==> config.mk <==
export PLATFORM = asap7
export DESIGN_NAME = video_buffer_ctrl_flat
export DESIGN_NICKNAME = d
export VERILOG_FILES = /design/src/rtl/video_pkg.sv /design/src/rtl/video_buffer_ctrl_if.sv /design/src/rtl/frame_pos_counter.sv /design/src/rtl/video_buffer_ctrl.sv /design/src/flat_wrapper.sv
export SDC_FILE = /design/constraint.sdc
export NUM_CORES = 1
export LEC_CHECK = 0
export BUFFER_PORTS_ARGS = -buffer_cell BUFx2_ASAP7_75t_R
export CORE_MARGIN = 3
export CORE_UTILIZATION = 50
export CORNER = TC
export DETAILED_ROUTE_END_ITERATION = 8
export PLACE_DENSITY = 0.75
export SLEW_MARGIN = 30
export SYNTH_ARGS = -nofsm -noshare
export SYNTH_HDL_FRONTEND = slang
export SYNTH_SLANG_ARGS = --single-unit
==> constraint.sdc <==
# times in ps, capacitances in fF
create_clock -name CLK_40 -period 306 [get_ports CLK_40]
set_input_delay 61.2 -clock CLK_40 [delete_from_list [all_inputs] [get_ports CLK_40]]
set_output_delay 61.2 -clock CLK_40 [all_outputs]
set_load 0.5 [all_outputs]
==> src/rtl/video_pkg.sv <==
// Shared state encoding, default frame geometry and width helper for the
// video double-buffer controller.
package video_pkg;

    localparam int DEF_X_WIDTH  = 8;
    localparam int DEF_Y_HEIGHT = 6;

    typedef enum logic [1:0] {
        IDLE      = 2'd0,
        FILL      = 2'd1,
        WAIT_SWAP = 2'd2
    } vbc_state_e;

    // Address width that stays at least one bit for degenerate sizes.
    function automatic int pos_w(input int n);
        return (n > 1) ? $clog2(n) : 1;
    endfunction

endpackage

==> src/rtl/video_buffer_ctrl_if.sv <==
// Loader pixel handshake plus the back-bank write port of the controller.
interface video_buffer_ctrl_if
    import video_pkg::*;
#(
    parameter int X_WIDTH  = DEF_X_WIDTH,
    parameter int Y_HEIGHT = DEF_Y_HEIGHT
) ();

    localparam int XW = pos_w(X_WIDTH);
    localparam int YW = pos_w(Y_HEIGHT);

    logic          pix_valid;
    logic          pix_data;
    logic          pix_ready;
    logic          bank1_we;
    logic          bank2_we;
    logic          wr_data;
    logic [XW-1:0] mem_x_pos;
    logic [YW-1:0] mem_y_pos;

    modport master (
        input  pix_valid, pix_data,
        output pix_ready, bank1_we, bank2_we, wr_data, mem_x_pos, mem_y_pos
    );

    modport slave (
        output pix_valid, pix_data,
        input  pix_ready, bank1_we, bank2_we, wr_data, mem_x_pos, mem_y_pos
    );

endinterface

==> src/rtl/frame_pos_counter.sv <==
// Raster write-position counter: x runs fastest, wraps into y, and the whole
// position wraps to (0,0) after the last pixel of the frame.
module frame_pos_counter
    import video_pkg::*;
#(
    parameter int  X_WIDTH  = DEF_X_WIDTH,
    parameter int  Y_HEIGHT = DEF_Y_HEIGHT,
    localparam int XW       = pos_w(X_WIDTH),
    localparam int YW       = pos_w(Y_HEIGHT)
) (
    input  logic          clk,
    input  logic          rst_n,
    input  logic          advance,
    input  logic          clear,
    output logic [XW-1:0] x,
    output logic [YW-1:0] y,
    output logic          last
);

    localparam logic [XW-1:0] X_LAST = XW'(X_WIDTH - 1);
    localparam logic [YW-1:0] Y_LAST = YW'(Y_HEIGHT - 1);

    logic [XW-1:0] x_q, x_d;
    logic [YW-1:0] y_q, y_d;
    logic          x_end;

    assign x_end = (x_q == X_LAST);
    assign last  = x_end && (y_q == Y_LAST);

    always_comb begin
        x_d = x_q;
        y_d = y_q;
        if (clear) begin
            x_d = '0;
            y_d = '0;
        end else if (advance) begin
            if (x_end) begin
                x_d = '0;
                y_d = last ? '0 : y_q + 1'b1;
            end else begin
                x_d = x_q + 1'b1;
            end
        end
    end

    always_ff @(posedge clk or negedge rst_n) begin
        if (!rst_n) begin
            x_q <= '0;
            y_q <= '0;
        end else begin
            x_q <= x_d;
            y_q <= y_d;
        end
    end

    assign x = x_q;
    assign y = y_q;

endmodule

==> src/rtl/video_buffer_ctrl.sv <==
// Double-buffer controller: fills the hidden bank from the loader and swaps
// banks on a VGA frame boundary once a complete frame has been written.
module video_buffer_ctrl
    import video_pkg::*;
#(
    parameter int X_WIDTH  = DEF_X_WIDTH,
    parameter int Y_HEIGHT = DEF_Y_HEIGHT,
    parameter int CNT_W    = 8
) (
    input  logic                CLK_40,
    input  logic                reset_n,
    input  logic                en,
    input  logic                vga_frame_end,
    video_buffer_ctrl_if.master bus,
    output logic                rd_bank_sel,
    output logic                swap_pulse,
    output logic [CNT_W-1:0]    repeat_cnt,
    output logic [1:0]          state
);

    localparam int XW = pos_w(X_WIDTH);
    localparam int YW = pos_w(Y_HEIGHT);

    // Assertion is immediate; release takes effect one edge after deassertion.
    logic rst_sync_q;
    always_ff @(posedge CLK_40 or negedge reset_n) begin
        if (!reset_n) rst_sync_q <= 1'b0;
        else          rst_sync_q <= 1'b1;
    end

    vbc_state_e    state_q, state_d;
    logic          rd_bank_sel_q, swap_pulse_q, swap_d;
    logic [CNT_W-1:0] cnt_q, cnt_d;
    logic          bank1_we_q, bank2_we_q, wr_data_q;
    logic [XW-1:0] x_q, pos_x;
    logic [YW-1:0] y_q, pos_y;
    logic          pos_last, clear_pos, pix_ready_w, accept;

    assign pix_ready_w = (state_q == FILL) && en;
    assign accept      = pix_ready_w && bus.pix_valid;

    frame_pos_counter #(
        .X_WIDTH  (X_WIDTH),
        .Y_HEIGHT (Y_HEIGHT)
    ) u_pos (
        .clk     (CLK_40),
        .rst_n   (rst_sync_q),
        .advance (accept),
        .clear   (clear_pos),
        .x       (pos_x),
        .y       (pos_y),
        .last    (pos_last)
    );

    always_comb begin
        state_d   = state_q;
        swap_d    = 1'b0;
        cnt_d     = cnt_q;
        clear_pos = 1'b0;
        unique case (state_q)
            IDLE: begin
                clear_pos = 1'b1;
                if (en) state_d = FILL;
            end
            FILL: begin
                if (!en) begin
                    state_d   = IDLE;
                    clear_pos = 1'b1;
                end else if (accept && pos_last) begin
                    // A frame boundary coinciding with the last pixel swaps at once.
                    if (vga_frame_end) swap_d  = 1'b1;
                    else               state_d = WAIT_SWAP;
                end else if (vga_frame_end && (cnt_q != '1)) begin
                    cnt_d = cnt_q + 1'b1;
                end
            end
            WAIT_SWAP: begin
                if (!en) begin
                    state_d   = IDLE;
                    clear_pos = 1'b1;
                end else if (vga_frame_end) begin
                    swap_d  = 1'b1;
                    state_d = FILL;
                end
            end
            default: begin
                state_d   = IDLE;
                clear_pos = 1'b1;
            end
        endcase
    end

    always_ff @(posedge CLK_40 or negedge rst_sync_q) begin
        if (!rst_sync_q) begin
            state_q       <= IDLE;
            rd_bank_sel_q <= 1'b0;
            swap_pulse_q  <= 1'b0;
            cnt_q         <= '0;
            bank1_we_q    <= 1'b0;
            bank2_we_q    <= 1'b0;
            wr_data_q     <= 1'b0;
            x_q           <= '0;
            y_q           <= '0;
        end else begin
            state_q       <= state_d;
            rd_bank_sel_q <= rd_bank_sel_q ^ swap_d;
            swap_pulse_q  <= swap_d;
            cnt_q         <= cnt_d;
            // Target the hidden bank as seen when the pixel was accepted.
            bank1_we_q    <= accept && !rd_bank_sel_q;
            bank2_we_q    <= accept &&  rd_bank_sel_q;
            if (accept) begin
                wr_data_q <= bus.pix_data;
                x_q       <= pos_x;
                y_q       <= pos_y;
            end
        end
    end

    assign bus.pix_ready = pix_ready_w;
    assign bus.bank1_we  = bank1_we_q;
    assign bus.bank2_we  = bank2_we_q;
    assign bus.wr_data   = wr_data_q;
    assign bus.mem_x_pos = x_q;
    assign bus.mem_y_pos = y_q;
    assign rd_bank_sel   = rd_bank_sel_q;
    assign swap_pulse    = swap_pulse_q;
    assign repeat_cnt    = cnt_q;
    assign state         = state_q;

endmodule

==> src/flat_wrapper.sv <==
// flat-port wrapper written by rule: the top's interface ports become plain ports
module video_buffer_ctrl_flat import video_pkg::*;
#(
    parameter int X_WIDTH  = DEF_X_WIDTH,
    parameter int Y_HEIGHT = DEF_Y_HEIGHT,
    parameter int CNT_W    = 8
)
  (CLK_40, reset_n, en, vga_frame_end, rd_bank_sel, swap_pulse, repeat_cnt, state, bus_pix_valid, bus_pix_data, bus_pix_ready, bus_bank1_we, bus_bank2_we, bus_wr_data, bus_mem_x_pos, bus_mem_y_pos);
  video_buffer_ctrl_if #(.X_WIDTH(X_WIDTH), .Y_HEIGHT(Y_HEIGHT)) bus_i ();
  input  logic CLK_40;
  input  logic reset_n;
  input  logic en;
  input  logic vga_frame_end;
  output logic rd_bank_sel;
  output logic swap_pulse;
  output logic [CNT_W-1:0] repeat_cnt;
  output logic [1:0] state;
  input wire logic [$bits(bus_i.pix_valid)-1:0] bus_pix_valid;
  input wire logic [$bits(bus_i.pix_data)-1:0] bus_pix_data;
  output wire logic [$bits(bus_i.pix_ready)-1:0] bus_pix_ready;
  output wire logic [$bits(bus_i.bank1_we)-1:0] bus_bank1_we;
  output wire logic [$bits(bus_i.bank2_we)-1:0] bus_bank2_we;
  output wire logic [$bits(bus_i.wr_data)-1:0] bus_wr_data;
  output wire logic [$bits(bus_i.mem_x_pos)-1:0] bus_mem_x_pos;
  output wire logic [$bits(bus_i.mem_y_pos)-1:0] bus_mem_y_pos;
  assign bus_i.pix_valid = bus_pix_valid;
  assign bus_i.pix_data = bus_pix_data;
  assign bus_pix_ready = bus_i.pix_ready;
  assign bus_bank1_we = bus_i.bank1_we;
  assign bus_bank2_we = bus_i.bank2_we;
  assign bus_wr_data = bus_i.wr_data;
  assign bus_mem_x_pos = bus_i.mem_x_pos;
  assign bus_mem_y_pos = bus_i.mem_y_pos;
  video_buffer_ctrl #(.X_WIDTH(X_WIDTH), .Y_HEIGHT(Y_HEIGHT), .CNT_W(CNT_W)) u_core (.CLK_40(CLK_40), .reset_n(reset_n), .en(en), .vga_frame_end(vga_frame_end), .bus(bus_i), .rd_bank_sel(rd_bank_sel), .swap_pulse(swap_pulse), .repeat_cnt(repeat_cnt), .state(state));
endmodule
==> flow_summary.json, run 1 <==
{
  "status": "completed",
  "ant_nets": 0,
  "power_density_nw_per_um2": 9750,
  "die_w_um": 12.3,
  "cts_resized": 0,
  "critical_path_class": "reg2out",
  "floorplan.initialDensity": 0.537,
  "grt_max_degree": 15,
  "finalCritPeriodShare": 0.944,
  "htreeDepth": 1,
  "synth-main-ff-cell": "DFFASRHQNx1",
  "tns_ps": 0,
  "start_kind": "flop",
  "vias": 1368,
  "clk_pin_slew_ps": 43,
  "finalNetCount": 209,
  "synth-compound-area-share": 0.104,
  "ys_ff_latch": 28,
  "cts.sinks": 28,
  "rr_worst_depth": 5,
  "synth-xor-area-share": 0.0564,
  "fin_skew_ps": 4.95,
  "gp_congestion": 0.487,
  "hp-class": "in2async",
  "rsz0062_at_grt": "no",
  "setup_viol_count_final": 0,
  "routedWlPerCell_um": 1.58,
  "grt.total_usage": 0.0321,
  "synth.most_common_cell": "INVx1",
  "syn_area_um2": 20.2,
  "syn_to_final_growth_pct": 25.9,
  "worstSetupEndpointType": "output pin",
  "ys_warn_count": 1,
  "pin_count": 28,
  "drt_iter0_markers": 52,
  "antenna_cells": 0,
  "synth_cell_types": 25,
  "yosys.area.top_type": "DFFASRHQNx1",
  "power_leakage_nw": 16.8,
  "overflow": 0,
  "numCtsBuffers": 3,
  "n_fill_cell": 221,
  "cts_root_buffer": "BUFx2",
  "critPathArrivalTime_ps": 228,
  "p_total_uw": 247,
  "relSlewSlack": 0.766,
  "insertion_delay_ps": 50,
  "layout-drive-gt1-share": 0.294,
  "crit_fanout": 6,
  "chipHeight_um": 12.3,
  "ys_top_cells_by_area": "DFFASRHQNx1 (53%), NAND2x1 (6.9%), INVx1 (6.3%), AND3x1 (5.2%), XNOR2x2 (4.8%)",
  "firstDrtPassIters": 3,
  "io_buffers": 27,
  "ys_seq_area_frac": 0.527,
  "hold_violations": 0,
  "grt_pass1_wl_um": 634,
  "synth_top_cell_area_share": 0.527,
  "clk_path_buf_depth": 2,
  "cap_viol_max_count": 0,
  "avgSynthCellArea_um2": 0.146,
  "timing.fmax_mhz": 3460,
  "synth_cells": 138,
  "synthAdderAreaFrac": 0,
  "holdWs_ps": 6.06,
  "post-dp-hpwl_um": 326,
  "drv_slew": 0,
  "ys_async_sr_fraction": 1.00,
  "post-route-util": 0.676,
  "avgViaCountPerCell": 5.58,
  "rows": 22,
  "cts_tree": "built",
  "drc": 0,
  "post-place-ws_ps": 7.20,
  "netlist_top_cells_count": "INVx1 (29), DFFASRHQNx1 (28), NAND2x1 (16)",
  "vdd_ir_drop_max_uv": 3820,
  "setup_ws_ps": 17.3,
  "core_area_um2": 37.5,
  "cp_data_required_time_ps": 245,
  "synth_comb_area_leader": "simple AND/OR/NAND/NOR gates",
  "drt_wl_total_um": 387,
  "grt_pass1_vias": 1312,
  "fin_crit_ps": 289,
  "yosys.area_share.simple": 0.221,
  "tightest_slew_ps": 75.0,
  "die_area_um2": 152
}
cells in the final DEF, fill, tap and decap left out, drive strengths merged:
| master | count |
|---|---|
| OA21 | 7 |
| AND5 | 1 |
| XNOR2 | 7 |
| AOI21 | 5 |
| DFFASRHQN | 28 |
| BUF | 40 |
| AND3 | 12 |
| NAND3 | 1 |
| INV | 30 |
| OR4 | 4 |
| AND4 | 2 |
| OA31 | 1 |
| NOR2 | 1 |
| AND2 | 2 |
| OR5 | 2 |
| TIEHI | 29 |
| OAI21 | 2 |
| OR3 | 5 |
| AO21 | 4 |
| NAND2 | 16 |
| OR2 | 2 |
routing by layer:
layer  track usage  vias up  routed length, um  share of wire
M1               -      532                  -              -
M2          0.0635      739                131           0.34
M3          0.0603       82                179           0.46
M4          0.0226       15                 56           0.14
M5          0.0112        0                 19          0.049
M6               0        0                  0              0
M7               0        -                  0              0
final cells by class:
type / count / area [um2] / area share
flip-flops and latches: 28 / 10.6 / 0.418
inverters: 30 / 1.36 / 0.0534
clock buffers: 3 / 0.219 / 0.00862
tie cells: 29 / 1.27 / 0.0500
multi-input cells: 74 / 7.68 / 0.303
well taps: 44 / 1.28 / 0.0506
repair buffers: 37 / 2.95 / 0.116
sequential cells by signal, summed over array words and instances (netlist names):
signal and flops:
u_core.repeat_cnt 8, u_core.state 2, u_core.bus.mem_y_pos 3, u_core.bus.wr_data 1, u_core.bus.bank1_we 1, u_core.rst_sync_q 1
u_core.swap_pulse 1, u_core.rd_bank_sel 1, u_core.u_pos.x 3, u_core.u_pos.y 3, u_core.bus.bank2_we 1, u_core.bus.mem_x_pos 3
kinds of logic (layout without fill, tap and decap cells):
| group | after synthesis | in the layout |
|---|---|---|
| buffers and inverters | 35 | 70 |
| DFF | 28 | 28 |
| xor gates and xnor gates | 7 | 7 |
| other | 1 | 29 |
| and+or+nand+nor | 48 | 48 |
| AOI/OAI and AO/OA | 19 | 19 |
worst max-delay path: stages (launching register included):
cell and delay, ps:
DFFASRHQNx1 73, INVx1 29, AND3x1 47, BUFx2 27
through the flow:
stage | instances | area (um2)
final | 245 | 25.4
after global routing | 245 | 25.4
after detailed placement | 240 | 25.0
after floorplan | 166 | 21.4
after CTS | 244 | 25.3
after global placement | 238 | 24.7
timing repair:
action	in CTS	in global routing
hold endpoints to repair	1	0
setup buffers	0	1
endpoints found under the setup margin	0	1
hold buffers	1	0
where the power goes:
part | internal, mW | switching, mW
combinational | 0.0495 | 0.0381
sequential | 0.107 | 0.0127
clock | 0.0103 | 0.0297
total | 0.167 | 0.0805
path summary, 6_finish.rpt:
path                                         from                    to  slack (ps)
worst max-delay path              u_core.state[0]         bus_pix_ready          17
worst min-delay path                      reset_n     u_core.rst_sync_q           6
worst max register to register    u_core.state[0]    u_core.rd_bank_sel          24
worst min register to register  u_core.rst_sync_q    u_core.bus.wr_data          54
max in group asynchronous       u_core.rst_sync_q  u_core.repeat_cnt[0]         188
min in group CLK_40                            en       u_core.state[0]          25
Note: power is estimated with default switching activity, not from simulation.
==> run 2, diff against run 1 <==
Settings changed: CAP_MARGIN set to 20, REMOVE_ABC_BUFFERS set to 1.
==> run 2 against run 1 <==
Against the previous run:
- via count decreased by 1.5%
- critical path type unchanged
- first-iteration DRC count decreased by 35%
- global-route usage shrank 0.095 points
==> flow_summary.json, run 2 (synthesis gave the netlist of run 1 again) <==
{
  "power_density_nw_per_um2": 9670,
  "post-route-util": 0.674,
  "cts_resized": 0,
  "crit_start": "u_core.state[1]",
  "layout_commonest_cell": "BUFx2",
  "core_area_um2": 37.5,
  "cts_root_buffer": "BUFx2",
  "status": "completed",
  "antenna_cells": 0,
  "power_leakage_nw": 16.7,
  "floorplan.initialDensity": 0.537,
  "timing.fmax_mhz": 3450,
  "overflow": 0,
  "firstDrtPassIters": 2,
  "dr_wl_m3_um": 195,
  "htreeDepth": 1,
  "tightest_slew_ps": 80.5,
  "tns_ps": 0,
  "avgViaCountPerCell": 5.52,
  "pin_count": 28,
  "wl_m4_um": 34,
  "fin_crit_ps": 290,
  "grt.total_usage": 0.0311,
  "vias": 1348,
  "placedCellCount": 239,
  "vdd_ir_drop_max_uv": 3900,
  "grt_pass1_vias": 1301,
  "stdcell_count": 244,
  "finalNetCount": 208,
  "regArea_um2": 10.6,
  "insertion_delay_ps": 51,
  "hold_violations": 0,
  "fin_skew_ps": 5.60,
  "worstSetupEndpointType": "output pin",
  "n_fill_cell": 221,
  "cts_tree": "built",
  "drt_iter0_markers": 34,
  "drc": 0,
  "finalCritPeriodShare": 0.946,
  "crit_fanout": 6,
  "clk_path_buf_depth": 2,
  "grt_pass1_wl_um": 604,
  "cts.sinks": 28,
  "drt_wl_total_um": 388,
  "die_area_um2": 152,
  "syn_to_final_growth_pct": 25.5,
  "io_buffers": 27,
  "setup_viol_count_final": 0,
  "layout_common_cells": "BUFx2 (31), INVx1 (29), TIEHIx1 (29)",
  "cp_data_required_time_ps": 245,
  "critPathArrivalTime_ps": 228,
  "layout-drive-gt1-share": 0.290,
  "hp-class": "in2async",
  "critical_path_class": "reg2out",
  "cap_viol_max_count": 0,
  "grt_max_degree": 15,
  "clk_pin_slew_ps": 44,
  "start_kind": "flop",
  "post-dp-hpwl_um": 322,
  "ant_nets": 0,
  "rows": 22,
  "gp_congestion": 0.483,
  "wl_m2_um": 130,
  "chipHeight_um": 12.3,
  "multi_input_area_um2": 7.68,
  "routedWlPerCell_um": 1.59,
  "numCtsBuffers": 3,
  "regToRegStartpoint": "u_core.repeat_cnt[0]",
  "largest_reg_flops": 8,
  "relSlewSlack": 0.749,
  "drv_slew": 0,
  "rsz0062_at_grt": "no",
  "die_w_um": 12.3
}
[run 2: final timing paths]
path	endpoint	slack, ps	cells after the start
hold / removal	u_core.rst_sync_q	5	2
setup / recovery	bus_pix_ready	16	3
setup reg to reg	u_core.repeat_cnt[3]	26	5
hold reg to reg	u_core.repeat_cnt[5]	54	1
max in group asynchronous	u_core.u_pos.y[0]	158	3
min in group CLK_40	u_core.state[0]	26	2
[run 2: power breakdown]
group          internal [mW]  total, mW  switching, mW
logic                 0.0470     0.0830         0.0360
clock network         0.0103     0.0401         0.0297
registers              0.107      0.121         0.0144
[run 2: metal layers]
layer / track usage / part of all wire / up-vias
M1: - / - / 531
M4: 0.0142 / 0.088 / 20
M3: 0.0643 / 0.50 / 77
M5: 0.0174 / 0.070 / 0
M2: 0.0562 / 0.34 / 720
M6: 0 / 0 / 0
M7: 0 / 0 / -
[run 2: worst max-delay path: stages (launching register included)]
cell         delay, ps
DFFASRHQNx1         78
BUFx3               30
AND3x1              43
BUFx2               28
[run 2: cell type report]
cell class,count,share of cell area
clock buffers,3,0.00865
inverters,30,0.0536
multi-input cells,74,0.304
flip-flops and latches,28,0.420
well taps,44,0.0507
tie cells,29,0.0502
repair buffers,36,0.113
[run 2: per-stage QoR]
step	hold WS [ps]	area, um2	power, mW	setup WS, ps
after floorplan	40.0	20.9	0.176	20.6
after global placement	52.4	24.6	0.206	13.6
after detailed placement	52.5	24.9	0.209	10.5
after CTS	5.10	25.2	0.248	1.69
after global routing	0.863	25.3	0.257	7.85
final	5.20	25.3	0.244	16.5
[run 2: repair_timing]
action / in CTS / in global routing
hold endpoints to repair: 1 / 0
endpoints found under the setup margin: 0 / 1
hold buffers: 1 / 0
setup buffers: 0 / 1
